<file path="src/rtl/pcie_phy_pkg.sv">
// Shared PHY definitions: comma symbol, default lock threshold and the
// byte-alignment state encoding used by the serial receive path.
package pcie_phy_pkg;

    // Comma / idle symbol emitted by the ptos serializer when it has no data.
    localparam logic [7:0] COM_SYM = 8'hBC;

    // Consecutive byte-aligned commas needed before the receiver trusts its phase.
    localparam int LOCK_BC_DEFAULT = 4;

    // Byte-alignment state machine encoding.
    typedef enum logic [1:0] {
        HUNT   = 2'd0,  // sliding search for a comma at any bit offset
        ALIGN  = 2'd1,  // phase chosen, confirming commas on byte boundaries
        ACTIVE = 2'd2   // locked, emitting one byte every 8 clocks
    } align_state_t;

endpackage

</file>
<file path="src/rtl/stop_aligner.sv">
// Serial-to-parallel receive stage. Shifts in one bit per clk (MSB first),
// finds comma alignment at any bit offset, confirms it over LOCK_BC
// consecutive aligned commas and then emits one byte per 8 clocks with a
// valid flag that is low for idle commas. Lock is sticky until reset.
module stop_aligner
    import pcie_phy_pkg::*;
#(
    parameter logic [7:0] COM     = COM_SYM,
    parameter int         LOCK_BC = LOCK_BC_DEFAULT   // legal range 2..15
) (
    input  logic       clk,
    input  logic       reset,      // asynchronous, active-low
    input  logic       in,
    output logic [7:0] out,
    output logic       out_valid,
    output logic       byte_strb,
    output logic       active
);

    localparam logic [3:0] LOCK_CNT = 4'(LOCK_BC);

    logic [7:0]   shreg;
    logic [2:0]   bit_cnt;
    logic [3:0]   bc_cnt;
    logic [3:0]   bc_next;
    logic         shreg_is_com;
    logic         at_boundary;
    align_state_t state;

    assign shreg_is_com = (shreg == COM);
    assign at_boundary  = (bit_cnt == 3'd7);
    assign bc_next      = bc_cnt + 4'd1;

    // Serial shift register, newest bit enters at the LSB.
    always_ff @(posedge clk or negedge reset) begin
        if (!reset) begin
            shreg <= 8'h00;
        end else begin
            // NOTE: registers are written with <= so every block samples the
            // pre-edge value of shreg; blocking here would race the FSM below.
            shreg <= {shreg[6:0], in};
        end
    end

    // Alignment FSM, bit/comma counters and registered byte outputs.
    always_ff @(posedge clk or negedge reset) begin
        if (!reset) begin
            state     <= HUNT;
            bit_cnt   <= 3'd0;
            bc_cnt    <= 4'd0;
            out       <= 8'h00;
            out_valid <= 1'b0;
            byte_strb <= 1'b0;
            active    <= 1'b0;
        end else begin
            // Free-running phase counter; only meaningful outside HUNT.
            bit_cnt   <= bit_cnt + 3'd1;
            byte_strb <= 1'b0;

            case (state)
                HUNT: begin
                    // Sliding compare: a comma at any offset fixes the phase so
                    // that bit_cnt reaches 7 exactly when the next byte is complete.
                    if (shreg_is_com) begin
                        bit_cnt <= 3'd0;
                        bc_cnt  <= 4'd1;
                        state   <= ALIGN;
                    end
                end

                ALIGN: begin
                    // Off-boundary commas are ignored; only boundary bytes count.
                    if (at_boundary) begin
                        if (shreg_is_com) begin
                            bc_cnt <= bc_next;
                            if (bc_next == LOCK_CNT) begin
                                state  <= ACTIVE;
                                active <= 1'b1;
                            end
                        end else begin
                            bc_cnt <= 4'd0;
                            state  <= HUNT;
                        end
                    end
                end

                ACTIVE: begin
                    // Publish each completed byte; commas go out flagged invalid.
                    if (at_boundary) begin
                        out       <= shreg;
                        out_valid <= !shreg_is_com;
                        byte_strb <= 1'b1;
                    end
                end

                default: begin
                    state <= HUNT;
                end
            endcase
        end
    end

endmodule

</file>
<file path="config.mk">
export PLATFORM = ihp-sg13g2
export DESIGN_NAME = stop_aligner
export DESIGN_NICKNAME = d
export VERILOG_FILES = /design/src/rtl/pcie_phy_pkg.sv /design/src/rtl/stop_aligner.sv
export SDC_FILE = /design/constraint.sdc
export NUM_CORES = 1
export LEC_CHECK = 0
export ABC_AREA = 1
export BUFFER_PORTS_ARGS = -buffer_cell sg13g2_buf_2
export CAP_MARGIN = 15
export CORE_ASPECT_RATIO = 0.9
export CORE_MARGIN = 20
export CORE_UTILIZATION = 31
export CTS_CLUSTER_SIZE = 7
export DETAILED_ROUTE_END_ITERATION = 10
export PLACE_DENSITY = 0.59
export SLEW_MARGIN = 0
export SYNTH_ARGS = -nofsm -noshare
export SYNTH_HDL_FRONTEND = slang
export SYNTH_SLANG_ARGS = --single-unit
</file>
<file path="constraint.sdc">
create_clock -name clk -period 1 [get_ports clk]
set_clock_uncertainty 0.1 [all_clocks]
set_input_delay 0.25 -clock clk [delete_from_list [all_inputs] [get_ports clk]]
set_output_delay 0.25 -clock clk [all_outputs]
set_load 0.005 [all_outputs]
</file>
<file path="ihp-sg13g2_excerpts/config.mk">
# Some lines of ihp-sg13g2/config.mk
# A value set with ?= is a default, which the design's own settings replace.
export DONT_USE_CELLS += \
sg13g2_lgcp_1 \
sg13g2_sighold \
sg13g2_slgcp_1 \
sg13g2_dfrbp_2
export IO_PLACER_V ?= Metal2
export IO_PLACER_H ?= Metal3
export MIN_ROUTING_LAYER    ?= Metal2
export MAX_ROUTING_LAYER    ?= Metal5
</file>
<file path="ihp-sg13g2_excerpts/tech.lef">
# Some lines of ihp-sg13g2/lef/sg13g2_tech.lef
LAYER Metal2
  TYPE ROUTING ;
  DIRECTION VERTICAL ;
  PITCH 0.48 ;
  WIDTH 0.20 ;
END Metal2
LAYER Metal3
  TYPE ROUTING ;
  DIRECTION HORIZONTAL ;
  PITCH 0.42 ;
  WIDTH 0.20 ;
END Metal3
LAYER Metal4
  TYPE ROUTING ;
  DIRECTION VERTICAL ;
  PITCH 0.48 ;
  WIDTH 0.20 ;
END Metal4
LAYER Metal5
  TYPE ROUTING ;
  DIRECTION HORIZONTAL ;
  PITCH 0.42 ;
  WIDTH 0.20 ;
END Metal5
# Some lines of ihp-sg13g2/lef/sg13g2_stdcell.lef
SITE CoreSite
  CLASS CORE ;
  SIZE 0.48 BY 3.78 ;
END CoreSite
</file>
<file path="ihp-sg13g2_excerpts/setRC.tcl">
# Some lines of ihp-sg13g2/setRC.tcl
# Resistance in kohm and capacitance in pF, per um of wire. Final timing uses extracted values instead.
set_layer_rc -layer Metal2 -resistance 2.53519E-03 -capacitance 1.69121E-04
set_layer_rc -layer Metal3 -resistance 1.54329E-03 -capacitance 1.82832E-04
set_layer_rc -layer Metal4 -resistance 6.31424E-04 -capacitance 1.66454E-04
set_layer_rc -layer Metal5 -resistance 6.84051E-04 -capacitance 8.57431E-05
set_wire_rc -signal -resistance 2.07259E-03 -capacitance 1.73072E-04
set_wire_rc -clock -resistance 2.48603E-03 -capacitance 1.44812E-04
</file>
<file path="ihp-sg13g2_excerpts/cells.lib">
/* Parts of the Liberty data used for synthesis and timing (excerpt, values as in the source).
   Cells: for some kinds of gate, the type with the most total area after synthesis of the first
   run. Some cells of the worst setup path after synthesis of the first run are included. Some of
   that path's arcs have their delay table, in full. Everything else is left out. */
/* ihp-sg13g2/lib/sg13g2_stdcell_typ_1p20V_25C.lib */
library (sg13g2_stdcell_typ_1p20V_25C) {
  delay_model : table_lookup;
  capacitive_load_unit (1,pf);
  leakage_power_unit : "1pW";
  time_unit : "1ns";
  voltage_unit : "1V";
  nom_temperature : 25;
  nom_voltage : 1.2;
  operating_conditions (sg13g2_stdcell_typ_1p20V_25C) {
    process : 1;
    temperature : 25;
    voltage : 1.2;
  }
  lu_table_template (TIMING_DELAY_7x7ds1) {
    variable_1 : input_net_transition;
    variable_2 : total_output_net_capacitance;
  }
  cell (sg13g2_dfrbpq_1) {
    area : 48.9888;
    cell_leakage_power : 510.516;
    pin (Q) {
      direction : "output";
      function : "IQ";
      timing () {
        related_pin : "CLK";
        timing_sense : non_unate;
        timing_type : rising_edge;
        cell_rise (TIMING_DELAY_7x7ds1) {
          index_1 ("0.0186, 0.0966, 0.174, 0.3294, 0.6408, 1.263, 2.5074");
          index_2 ("0.001, 0.0234, 0.039, 0.0648, 0.108, 0.18, 0.3");
          values ( \
            "0.156312, 0.221556, 0.264872, 0.336742, 0.456284, 0.655461, 0.98727", \
            "0.193883, 0.259702, 0.303134, 0.374646, 0.494267, 0.693571, 1.02603", \
            "0.219552, 0.28525, 0.328671, 0.400172, 0.519756, 0.718981, 1.05283", \
            "0.258003, 0.323679, 0.367198, 0.438686, 0.558207, 0.75734, 1.0894", \
            "0.313349, 0.378983, 0.422406, 0.494019, 0.613563, 0.812697, 1.14462", \
            "0.389671, 0.455303, 0.498808, 0.570266, 0.689911, 0.889149, 1.22102", \
            "0.492522, 0.55849, 0.601935, 0.673454, 0.793027, 0.992345, 1.32417" \
          );
        }
      }
    }
    pin (CLK) {
      direction : "input";
      capacitance : 0.00276968;
      rise_capacitance : 0.00296935;
      fall_capacitance : 0.00253673;
    }
    pin (D) {
      direction : "input";
      capacitance : 0.00141962;
      rise_capacitance : 0.00140953;
      fall_capacitance : 0.00142972;
    }
    pin (RESET_B) {
      direction : "input";
      capacitance : 0.00508666;
      rise_capacitance : 0.00509659;
      fall_capacitance : 0.00507838;
    }
    ff (IQ,IQN) {
      clear : "RESET_B'";
      clocked_on : "CLK";
      next_state : "D";
    }
  }
  cell (sg13g2_mux2_2) {
    area : 19.9584;
    cell_leakage_power : 309.292;
    pin (X) {
      direction : "output";
      function : "(!S*A0)+(S*A1)";
    }
    pin (A0) {
      direction : "input";
      capacitance : 0.00277208;
      rise_capacitance : 0.00281155;
      fall_capacitance : 0.0027326;
    }
    pin (A1) {
      direction : "input";
      capacitance : 0.00287527;
      rise_capacitance : 0.00291488;
      fall_capacitance : 0.00283566;
    }
    pin (S) {
      direction : "input";
      capacitance : 0.00504218;
      rise_capacitance : 0.0050886;
      fall_capacitance : 0.00499575;
    }
  }
  cell (sg13g2_nand2_1) {
    area : 7.2576;
    cell_leakage_power : 81.2456;
    pin (Y) {
      direction : "output";
      function : "!(A*B)";
    }
    pin (A) {
      direction : "input";
      capacitance : 0.00288593;
      rise_capacitance : 0.00292764;
      fall_capacitance : 0.00284422;
    }
    pin (B) {
      direction : "input";
      capacitance : 0.00297812;
      rise_capacitance : 0.00309603;
      fall_capacitance : 0.0028602;
    }
  }
  cell (sg13g2_nor2_1) {
    area : 7.2576;
    cell_leakage_power : 82.9235;
    pin (Y) {
      direction : "output";
      function : "!(A+B)";
    }
    pin (A) {
      direction : "input";
      capacitance : 0.00304068;
      rise_capacitance : 0.00301218;
      fall_capacitance : 0.00306918;
    }
    pin (B) {
      direction : "input";
      capacitance : 0.00291906;
      rise_capacitance : 0.00299277;
      fall_capacitance : 0.00284534;
    }
  }
  cell (sg13g2_nor2_2) {
    area : 10.8864;
    pin (Y) {
      direction : "output";
      function : "!(A+B)";
      timing () {
        related_pin : "B";
        timing_sense : negative_unate;
        timing_type : combinational;
        cell_rise (TIMING_DELAY_7x7ds1) {
          index_1 ("0.0186, 0.0966, 0.174, 0.3294, 0.6408, 1.263, 2.5074");
          index_2 ("0.001, 0.0234, 0.039, 0.0648, 0.108, 0.18, 0.3");
          values ( \
            "0.0310609, 0.0993172, 0.144975, 0.219761, 0.344584, 0.552478, 0.899323", \
            "0.0515849, 0.133242, 0.179925, 0.255235, 0.380412, 0.588677, 0.935714", \
            "0.062146, 0.161613, 0.212425, 0.289809, 0.415365, 0.623506, 0.970105", \
            "0.0767924, 0.204997, 0.266687, 0.354271, 0.486423, 0.696637, 1.04305", \
            "0.0960221, 0.26652, 0.346924, 0.456857, 0.612191, 0.839146, 1.19266", \
            "0.121341, 0.34647, 0.454533, 0.599503, 0.797765, 1.07213, 1.46405", \
            "0.153764, 0.45101, 0.594452, 0.790402, 1.05603, 1.41106, 1.90204" \
          );
        }
      }
    }
    pin (A) {
      direction : "input";
      capacitance : 0.00580332;
      rise_capacitance : 0.0057576;
      fall_capacitance : 0.00584904;
    }
    pin (B) {
      direction : "input";
      capacitance : 0.00560432;
      rise_capacitance : 0.00575112;
      fall_capacitance : 0.00545751;
    }
  }
}
</file>
Cells and area after synthesis of the first run, for the excerpt's cell types
{"lib_cell": "dfrbpq_1", "n": 28, "area_um2": 1371.7}
{"lib_cell": "nand2_1", "n": 28, "area_um2": 203.2}
{"lib_cell": "nor2_1", "n": 14, "area_um2": 101.6}
{"lib_cell": "nor2_2", "n": 8, "area_um2": 87.1}
{"lib_cell": "mux2_2", "n": 4, "area_um2": 79.8}
{"lib_cell": "types not in the excerpt (11)", "n": 39, "area_um2": 373.8}
{"lib_cell": "total", "n": 121, "area_um2": 2217.2}

Slew, load and delay along the worst setup path after synthesis of the first run
Ideal clock, no wire load.
{"block": "synth_path_start", "path_kind": "register to register", "launch_clock_arrival_ns": 0.0000}
{"lib_cell": "dfrbpq_1", "pins": "CLK->Q", "edge_in_out": "rise->rise", "input_transition_ns": 0.0000, "fanout": 3, "output_load_pF": 0.0117, "arc_delay_ns": 0.1785, "t_out_ns": 0.1785}
{"lib_cell": "nand2_2", "pins": "A->Y", "edge_in_out": "rise->fall", "input_transition_ns": 0.0583, "fanout": 1, "output_load_pF": 0.0110, "arc_delay_ns": 0.0627, "t_out_ns": 0.2412}
{"lib_cell": "inv_4", "pins": "A->Y", "edge_in_out": "fall->rise", "input_transition_ns": 0.0513, "fanout": 3, "output_load_pF": 0.0116, "arc_delay_ns": 0.0319, "t_out_ns": 0.2730}
{"lib_cell": "nand2_2", "pins": "A->Y", "edge_in_out": "rise->fall", "input_transition_ns": 0.0254, "fanout": 3, "output_load_pF": 0.0135, "arc_delay_ns": 0.0576, "t_out_ns": 0.3306}
{"lib_cell": "nor2_2", "pins": "B->Y", "edge_in_out": "fall->rise", "input_transition_ns": 0.0540, "fanout": 6, "output_load_pF": 0.0321, "arc_delay_ns": 0.1403, "t_out_ns": 0.4710}
{"lib_cell": "mux2_2", "pins": "S->X", "edge_in_out": "rise->fall", "input_transition_ns": 0.1502, "fanout": 1, "output_load_pF": 0.0014, "arc_delay_ns": 0.2088, "t_out_ns": 0.6798}
{"block": "synth_path_end", "arrival_time_ns": 0.6798, "t_required_ns": 0.7770, "slack_ns": 0.0972}

==> run metrics, run 1 <==
Root Buffer Master buf_4; power density of the placed cells 850 mW/mm²; final-report setup violation count 1; gpl congestion 0.453; Area growth syn-to-layout 22.7%; placed cells 149; number of max-fanout violations in the final report 0; net switching power figure 0.416 mW; final antenna-violating net count 0; first-pass GRT wire length 5.84 mm; clock tree from TritonCTS done; largest stage delay on the critical path 0.22 ns; DR DRC count 0; worst vdd ir 0.00473 V; multi-input logic area 784 µm²; I/O pins 14; r2r worst-path depth 7; endpoint of the worst hold path shreg[0]$_DFF_PN0_; data required time at the worst endpoint 0.99 ns; share of power burned in combinational logic 10.9%; Antenna diodes 0; vias 905; origin of the critical flop-to-flop path shreg[5]$_DFF_PN0_; Worst setup EP type register; starting utilization of the core area 33.0%; number of placement rows 20; failing checks negative setup slack; final worst-path cycle share 100%; Total Negative Setup Slacks -0.000666 ns; Die Outline Area 0.0155 mm²; synthesis-stage register bit count 28; Worst Setup Start Kind register; count of warnings emitted by yosys 1; Post-Layout Cell Count 164; Clock Tree Buf Depth 2; launch instance of the worst min-delay path in; number of buffers inserted by port buffering 13; latest clock arrival within the worst-skew pair 0.20 ns; internal power summed over all cells 1.90 mW; die span in x 129 µm; class of the tightest hold or removal check input port to register; total iterations of the first detailed-routing run 4; minimum setup slack after placement -0.0541 ns; Distinct cells, synth 16; synthesized area divided by synthesized cell count 18.3 µm²; detailed-placement wirelength estimate 2.62 mm; Die Height 120 µm; share of synthesized area occupied by flip-flops and latches 61.9%; nets in the synthesized netlist 124; start-to-end type of the worst setup path register to register; run status complete, but fails checks; biggest fanout along the worst timing path 4; clock slew seen by the registers of the worst setup and hold paths 0.05 ns; Highest Clock Rate 0.999 GHz; sequential cell area in the final layout 0.00139 mm²; critical path cell sequence inv_4 -> nor2_2 -> nand2_2 -> nor2_2 -> nand2_2 -> or3_1 -> nand2_1; clock net sink count 28; number of pins exceeding their max-slew limit in the final report 0; Max stage delay cell, worst path dfrbpq_2; share of post-route cells with drive strength above 1 53.7%; terminus of the critical flop-to-flop path state[1]$_DFFE_PN0P_; Pleak 263 nW; total wire length 3.80 mm; routed length per instance 23.2 µm; core area 0.00671 mm²; final hold violation count 0; share of total power in the clock network 18.2%; Tapcell Cnt 0; final period demand of the worst path 1.00 ns; proportion of power drawn by flip-flops and latches 70.9%; worst relative slew slack 95.5%; RSZ-0062 raised after global routing yes; worst path setup slack after routing -0.000666 ns; initial DRC count 29; transition time at the pin with the least slew margin 0.113 ns; total gr overflow 0; depth of the CTS H-tree 2; maximum number of pins on one net before global-route repair 9; number of global-route vias before repair 938; crit path DAT 0.99 ns; synthesized netlist cell count 121; Syn Std Cell Area 0.00222 mm²; layout filler cell count 418; cell area after layout 0.00272 mm²; number of antenna violations at the first check in global routing 0; total track usage 3.50%; Post-layout nets 169; number of max-cap violations 0; R2R Setup Slk -0.0007 ns; number of buffers inserted during clock tree synthesis 5; post-placement cell area 0.00244 mm²; Sw Share 18.0%; cell depth of the worst min-delay path 1; fin util 40.5%; number of vias per cell 5.52
## per-layer routing
layer   vias up  wire length (µm)  global-route usage, %
Metal5        -                 0                      0
Metal4        0                74                 0.0609
Metal3       16              1480                   5.41
Metal2      401              2250                   8.92
Metal1      488                 -                      -
## power by group through the flow
stage,sequential [mW],clock (mW),combinational [mW]
finish,1.64,0.421,0.251
global route,1.64,0.472,0.274
CTS,1.63,0.430,0.201
detailed placement,1.65,0,0.200
global placement,1.64,0,0.193
floorplan,1.64,0,0.122
## critical path: cells and delay by family (launching register included)
kind	cells	cell delay, ns
flip-flops	1	0.22
AND/OR/NAND/NOR	6	0.54
buffers and inverters	1	0.03
## synth_stat cells
cell type / n / area share (%)
a21oi_1: 4 / 1.6
a21oi_2: 4 / 2.6
buf_8: 1 / 1.1
dfrbpq_1: 28 / 62
inv_1: 9 / 2.2
inv_2: 6 / 2.0
inv_4: 2 / 0.98
mux2_2: 4 / 3.6
nand2_1: 28 / 9.2
nand2_2: 5 / 2.5
nand3_1: 3 / 1.2
nor2_1: 14 / 4.6
nor2_2: 8 / 3.9
nor3_1: 2 / 0.82
or3_1: 1 / 0.57
xnor2_1: 2 / 1.3
## metrics by stage
step | hold slack (ns) | power (mW)
after global placement | 0.119 | 1.84
final | 0.0335 | 2.31
after global routing | 0.0241 | 2.39
after floorplan | 0.111 | 1.76
after CTS | 0.0273 | 2.26
after detailed placement | 0.122 | 1.85
## how the worst max path moves through the flow
stage | start | to | slack, ns | cells after the start
final | shreg[5]$_DFF_PN0_ | state[1]$_DFFE_PN0P_ | -0.0007 | 7
after global placement | bit_cnt[1]$_DFF_PN0_ | bc_cnt[3]$_DFFE_PN0P_ | -0.02 | 10
after floorplan | bit_cnt[0]$_DFF_PN0_ | out[2]$_DFFE_PN0P_ | 0.1 | 5
after global routing | shreg[6]$_DFF_PN0_ | bc_cnt[2]$_DFFE_PN0P_ | -0.06 | 9
after detailed placement | bit_cnt[1]$_DFF_PN0_ | out[0]$_DFFE_PN0P_ | -0.05 | 7
after CTS | shreg[3]$_DFF_PN0_ | state[1]$_DFFE_PN0P_ | 0.0003 | 7
## repair_timing
action | CTS | global route
resized for setup | 3 | 34
pin swaps | 3 | 15
setup buffers | 4 | 7
hold endpoints to repair | 0 | 0
setup endpoints to repair | 11 | 18
hold buffers | 0 | 0
## layout by cell type, fill, tap and decap left out, drive strengths merged
cell    synthesis  final
buf             1     44
nand2          33     33
dfrbpq         28     28
nor2           22     22
inv            17     17
a21oi           8      8
mux2            4      4
nand3           3      3
nor3            2      2
xnor2           2      2
or3             1      1
## sequential cells by signal (all words and copies together) (netlist names)
signal and cells:
active 1, out 8, shreg 8, byte_strb 1, bit_cnt 3, bc_cnt 4, state 2, out_valid 1
## logic make-up after synthesis
family | share of synthesized area, %
simple gates | 22.7
flops | 61.9
buf+inv | 6.22
compound gates | 4.26
mux | 3.60
xor+xnor | 1.31
## area by class of cell
type,instances,share of cell area [%]
clock buffer,5,2.67
inverter,17,4.74
timing repair buffer,39,12.7
multi-input combinational,75,28.8
sequential,28,51.0
No activity file was read; power rests on OpenSTA's default activity.
==> run 2, diff against run 1 <==
- CELL_PAD_IN_SITES_DETAIL_PLACEMENT: unset -> 0
- CELL_PAD_IN_SITES_GLOBAL_PLACEMENT: unset -> 1
- PLACE_DENSITY: 0.59 -> 0.67
==> run 2 against run 1 <==
  * The run now ends clean
  * Count of clock-buffer cells in the layout is the same
  * Design area shrank 2.5%
  * Worst hold slack gained 0.011 ns
  * Largest cell class unchanged
  * Largest power group unchanged
==> run metrics, run 2 (synthesis gave the netlist of run 1 again) <==
run status finished clean (was complete, but fails checks); number of placement rows 20 (unchanged); latest clock arrival within the worst-skew pair 0.19 ns (was 0.20 ns); number of antenna violations at the first check in global routing 0 (unchanged); Root Buffer Master buf_4 (unchanged); data required time at the worst endpoint 0.98 ns (was 0.99 ns); sequential cell area in the final layout 0.00139 mm² (about the same); Die Height 120 µm (unchanged); Area growth syn-to-layout 19.6% (was 22.7%); Worst Setup Start Kind register (unchanged); Metal4 Wirelength 31 µm (was 74 µm); worst path setup slack after routing 0.0204 ns (was -0.000666 ns); biggest fanout along the worst timing path 4 (unchanged); number of global-route vias before repair 902 (was 938); vias 864 (was 905); starting utilization of the core area 33.0% (unchanged); power density of the placed cells 848 mW/mm² (was 850 mW/mm²); Die Outline Area 0.0155 mm² (unchanged); number of max-cap violations 0 (unchanged); Clock Tree Buf Depth 2 (unchanged); core area 0.00671 mm² (unchanged); multi-input logic area 749 µm² (was 784 µm²); gpl congestion 0.467 (was 0.453); worst vdd ir 0.00944 V (was 0.00473 V); class of the tightest hold or removal check input port to register (unchanged); final antenna-violating net count 0 (unchanged); proportion of power drawn by flip-flops and latches 73.3% (was 70.9%); clock slew seen by the registers of the worst setup and hold paths 0.05 ns (about the same); final worst-path cycle share 98.0% (was 100%); detailed-placement wirelength estimate 2.49 mm (was 2.62 mm); Worst setup EP type register (unchanged); Antenna diodes 0 (unchanged); top flop regs out (8), shreg (8), bc_cnt (4) (unchanged); internal power summed over all cells 1.88 mW (was 1.90 mW); DR DRC count 0 (unchanged); commonest cells after routing, fill and taps aside 22 x nand2_1, 17 x buf_1, 16 x dfrbpq_1, 16 x buf_2 (was 19 x dfrbpq_1, 18 x nand2_2, 18 x buf_2, 18 x buf_1, 15 x nand2_1); share of post-route cells with drive strength above 1 48.8% (was 53.7%); Pleak 266 nW (was 263 nW); layout filler cell count 434 (was 418); depth of the CTS H-tree 2 (unchanged); total iterations of the first detailed-routing run 3 (was 4); first-pass GRT wire length 5.07 mm (was 5.84 mm); total chip power 2.25 mW (was 2.31 mW); number of max-fanout violations in the final report 0 (unchanged); clock tree from TritonCTS done (unchanged); total routed wire length on the Metal2 layer 1.85 mm (was 2.25 mm); most common cell after layout, fill and taps aside nand2_1 (was dfrbpq_1); share of power burned in combinational logic 9.2% (was 10.9%); initial DRC count 32 (was 29); number of hold buffers added after CTS 0 (unchanged); Tapcell Cnt 0 (unchanged); length of routed Metal3 wiring 1.40 mm (was 1.48 mm); start-to-end type of the worst setup path register to register (unchanged); final period demand of the worst path 0.980 ns (was 1.00 ns); share of total power in the clock network 17.5% (was 18.2%); minimum setup slack after placement -0.00252 ns (was -0.0541 ns); net switching power figure 0.370 mW (was 0.416 mW); clock net sink count 28 (unchanged); die span in x 129 µm (unchanged); RSZ-0062 raised after global routing yes (unchanged); maximum number of pins on one net before global-route repair 9 (unchanged); final-report setup violation count 0 (was 1); final hold violation count 0 (unchanged); crit path DAT 0.96 ns (was 0.99 ns); I/O pins 14 (unchanged); Sw Share 16.5% (was 18.0%); Post-layout nets 165 (was 169); number of pins exceeding their max-slew limit in the final report 0 (unchanged); number of buffers inserted during clock tree synthesis 5 (unchanged); Highest Clock Rate 1.02 GHz (was 0.999 GHz); number of vias per cell 5.40 (was 5.52); total wire length 3.29 mm (was 3.80 mm); number of buffers inserted by port buffering 13 (unchanged); routed length per instance 20.5 µm (was 23.2 µm); fin util 39.5% (was 40.5%); total track usage 3.04% (was 3.50%); worst relative slew slack 92.3% (was 95.5%); total gr overflow 0 (unchanged); transition time at the pin with the least slew margin 0.193 ns (was 0.113 ns)
==> run 2: power groups by stage <==
| stage | Sequential [mW] | Combinational, mW | Clock [mW] |
|---|---|---|---|
| 6_report | 1.65 | 0.206 | 0.394 |
| 5_1_grt | 1.65 | 0.229 | 0.448 |
| 4_1_cts | 1.64 | 0.184 | 0.413 |
| 3_5_place_dp | 1.65 | 0.179 | 0 |
| 3_3_place_gp | 1.65 | 0.177 | 0 |
| 2_1_floorplan | 1.64 | 0.122 | 0 |
==> run 2: through the flow <==
| step | TNS (ns) | hold slack [ns] | instances | cell area, µm² |
|---|---|---|---|---|
| 3_3_place_gp | -0.0445 | 0.117 | 148 | 2440 |
| 3_5_place_dp | -0.00377 | 0.120 | 148 | 2440 |
| 2_1_floorplan | 0 | 0.111 | 121 | 2220 |
| 4_1_cts | 0 | 0.0355 | 156 | 2540 |
| 5_1_grt | -0.207 | 0.0253 | 160 | 2650 |
| 6_report | 0 | 0.0444 | 160 | 2650 |
==> run 2: critical path: stages, from the launching register on <==
cell and delay [ns]:
dfrbpq_2 0.21, inv_4 0.03, nor2_2 0.06, nand2_2 0.05, nor2_2 0.11, nand2_2 0.11, or3_1 0.17, nand2_1 0.03
==> run 2: final cells by class <==
| cell class | count | share of cell area [%] |
|---|---|---|
| Inverter | 17 | 4.52 |
| Timing Repair Buffer | 35 | 11.9 |
| Multi-Input combinational cell | 75 | 28.3 |
| Sequential cell | 28 | 52.6 |
| Clock buffer | 5 | 2.74 |
==> run 2: layer usage <==
layer	GRT usage (%)	share of wire [%]	up-vias
Metal2	7.58	56	378
Metal4	0	0.94	0
Metal5	0	0	-
Metal3	4.87	43	11
Metal1	-	-	475
==> run 2: final timing paths <==
check / end / start / slack (ns) / cells past startpoint
setup / recovery: state[1]$_DFFE_PN0P_ / shreg[5]$_DFF_PN0_ / 0.02 / 7
max in group asynchronous: out[2]$_DFFE_PN0P_ / reset / 0.37 / 2
min in group asynchronous: shreg[0]$_DFF_PN0_ / reset / 0.17 / 1
hold reg to reg: shreg[4]$_DFF_PN0_ / shreg[3]$_DFF_PN0_ / 0.13 / 0
setup reg to reg: state[1]$_DFFE_PN0P_ / shreg[5]$_DFF_PN0_ / 0.02 / 7
hold / removal: shreg[0]$_DFF_PN0_ / in / 0.04 / 1
==> run 2: what timing repair did <==
item                                    in CTS  in global routing
pin swaps                                    2                  8
endpoints found under the setup margin       6                 15
resized for setup                            3                 27
setup buffers                                3                  4
==> run 3, diff against run 2 <==
- PLACE_DENSITY: 0.67 -> 0.64
==> run 3 against run 2 <==
  * Sequential power is essentially flat
  * First-iteration DRC count shrank 13%
  * Routed wire length grew 3.9%
  * Sequential cell count is the same
  * Fmax grew 1.3%
  * Global-route usage grew 0.23 points
  * Critical endpoint is now out[7]$_DFFE_PN0P_
  * Clock power grew 5.6%
  * Utilization grew 0.51 points
  * Register-to-register slack is essentially flat
==> run metrics, run 3 (synthesis gave the netlist of run 1 again) <==
total routed wire length on the Metal2 layer 1.83 mm (was 1.85 mm); final antenna-violating net count 0 (unchanged); number of placement rows 20 (unchanged); final period demand of the worst path 0.967 ns (was 0.980 ns); Root Buffer Master buf_4 (unchanged); Metal4 Wirelength 12 µm (was 31 µm); transition time at the pin with the least slew margin 0.115 ns (was 0.193 ns); total iterations of the first detailed-routing run 4 (was 3); top flop regs out (8), shreg (8), bc_cnt (4) (unchanged); commonest cells after routing, fill and taps aside 18 x nand2_1, 18 x dfrbpq_1, 18 x buf_2, 18 x buf_1, 15 x nand2_2 (was 22 x nand2_1, 17 x buf_1, 16 x dfrbpq_1, 16 x buf_2); share of post-route cells with drive strength above 1 50.6% (was 48.8%); Tapcell Cnt 0 (unchanged); class of the tightest hold or removal check input port to register (unchanged); maximum number of pins on one net before global-route repair 9 (unchanged); vias 849 (was 864); highest metal layer with signal wires Metal4 (unchanged); clock net sink count 28 (unchanged); run status finished clean (unchanged); net switching power figure 0.400 mW (was 0.370 mW); die span in x 129 µm (unchanged); first-pass GRT wire length 5.41 mm (was 5.07 mm); Area growth syn-to-layout 21.1% (was 19.6%); core area 0.00671 mm² (unchanged); number of hold buffers added after CTS 0 (unchanged); start-to-end type of the worst setup path register to register (unchanged); Worst setup EP type register (unchanged); clock tree from TritonCTS done (unchanged); Max stage delay cell, worst path dfrbpq_1 (was dfrbpq_2); depth of the CTS H-tree 2 (unchanged); Antenna diodes 0 (unchanged); RSZ-0062 raised after global routing yes (unchanged); I/O pins 14 (unchanged); critical path cell sequence inv_2 -> nor2_1 -> inv_1 -> nor2_2 -> buf_2 -> mux2_2 (was inv_4 -> nor2_2 -> nand2_2 -> nor2_2 -> nand2_2 -> or3_1 -> nand2_1); Highest Clock Rate 1.03 GHz (was 1.02 GHz); Die Outline Area 0.0155 mm² (unchanged); routed length per instance 20.8 µm (was 20.5 µm); data required time at the worst endpoint 0.99 ns (was 0.98 ns); clock slew seen by the registers of the worst setup and hold paths 0.05 ns (about the same); Post-layout nets 169 (was 165); share of total power in the clock network 18.2% (was 17.5%); Sw Share 17.4% (was 16.5%); DR DRC count 0 (unchanged); power density of the placed cells 853 mW/mm² (was 848 mW/mm²); worst relative slew slack 95.4% (was 92.3%); starting utilization of the core area 33.0% (unchanged); worst vdd ir 0.00473 V (was 0.00944 V); share of power burned in combinational logic 10.1% (was 9.2%); total chip power 2.29 mW (was 2.25 mW); final hold violation count 0 (unchanged); number of buffers inserted during clock tree synthesis 5 (unchanged); Worst Setup Start Kind register (unchanged); final worst-path cycle share 96.7% (was 98.0%); layout filler cell count 429 (was 434); total gr overflow 0 (unchanged); gpl congestion 0.466 (was 0.467); number of buffers inserted by port buffering 13 (unchanged); number of max-fanout violations in the final report 0 (unchanged); internal power summed over all cells 1.89 mW (was 1.88 mW); Clock Tree Buf Depth 2 (unchanged); final-report setup violation count 0 (unchanged); final hold slack 0.0356 ns (was 0.0444 ns); fin util 40.0% (was 39.5%); detailed-placement wirelength estimate 2.47 mm (was 2.49 mm); Die Height 120 µm (unchanged); proportion of power drawn by flip-flops and latches 71.7% (was 73.3%); initial DRC count 28 (was 32); largest stage delay on the critical path 0.20 ns (was 0.21 ns); number of antenna violations at the first check in global routing 0 (unchanged); latest clock arrival within the worst-skew pair 0.20 ns (was 0.19 ns); total track usage 3.26% (was 3.04%); biggest fanout along the worst timing path 4 (unchanged); number of global-route vias before repair 932 (was 902); number of vias per cell 5.18 (was 5.40); total wire length 3.41 mm (was 3.29 mm); Total Negative Setup Slacks 0 ns (unchanged); Pleak 263 nW (was 266 nW); length of routed Metal3 wiring 1.57 mm (was 1.40 mm); number of pins exceeding their max-slew limit in the final report 0 (unchanged); crit path DAT 0.95 ns (was 0.96 ns); number of max-cap violations 0 (unchanged)
[run 3: cell count changes in the layout (fill, tap and decap cells not counted), moves of 2 or more]
cell,before,now
nand2_1,22,18
buf_2,16,18
buf_8,2,0
dfrbpq_1,16,18
nand2_2,11,15
buf_4,5,8
dfrbpq_2,12,10
[run 3: through the flow]
stage / cells / setup WS, ns / cell area [µm²]
after floorplan: 121 / 0.0973 / 2220
after global placement: 147 / -0.0118 / 2450
after detailed placement: 147 / -0.0342 / 2450
after CTS: 157 / 0.00486 / 2580
after global routing: 164 / -0.0219 / 2690
final: 164 / 0.0331 / 2690
[run 3: final timing paths]
check / startpoint / endpoint / slack, ns / cells after the start
max: state[1]$_DFFE_PN0P_ / out[7]$_DFFE_PN0P_ / 0.03 / 6
min: in / shreg[0]$_DFF_PN0_ / 0.04 / 1
max reg2reg: state[1]$_DFFE_PN0P_ / out[7]$_DFFE_PN0P_ / 0.03 / 6
min reg2reg: shreg[2]$_DFF_PN0_ / shreg[3]$_DFF_PN0_ / 0.13 / 0
max in group asynchronous: reset / out[7]$_DFFE_PN0P_ / 0.41 / 2
min in group asynchronous: reset / bit_cnt[0]$_DFF_PN0_ / 0.19 / 1
[run 3: routing by layer]
metal	global-route usage (%)	up-vias
Metal1	-	482
Metal2	7.64	365
Metal3	5.62	2
Metal4	0	0
Metal5	0	-
[run 3: power by group through the flow]
stage	registers, mW	clock network, mW	logic [mW]
detailed placement	1.65	0	0.196
finish	1.64	0.416	0.232
global route	1.65	0.463	0.257
CTS	1.63	0.427	0.206
floorplan	1.64	0	0.122
global placement	1.65	0	0.191
[run 3: repair_timing]
item                                    in CTS  in global routing
endpoints found under the setup margin      11                 17
endpoints found under the hold margin        0                  0
pin swaps                                    4                 11
resized for setup                            4                 26
setup buffers                                5                  8
[run 3: cell type report]
cell class	count	area [µm²]	area share (%)
timing repair buffer	39	337	12.6
inverter	17	123	4.59
multi-input combinational	75	762	28.4
clock buffer	5	72.6	2.70
sequential	28	1390	51.8
[run 3: worst max-delay path: cells and delay by family, from the launching register on]
family                 cells  cell delay (ns)
and+or+nand+nor            2             0.15
buffers and inverters      3             0.22
DFF                        1             0.20
muxes                      1             0.18
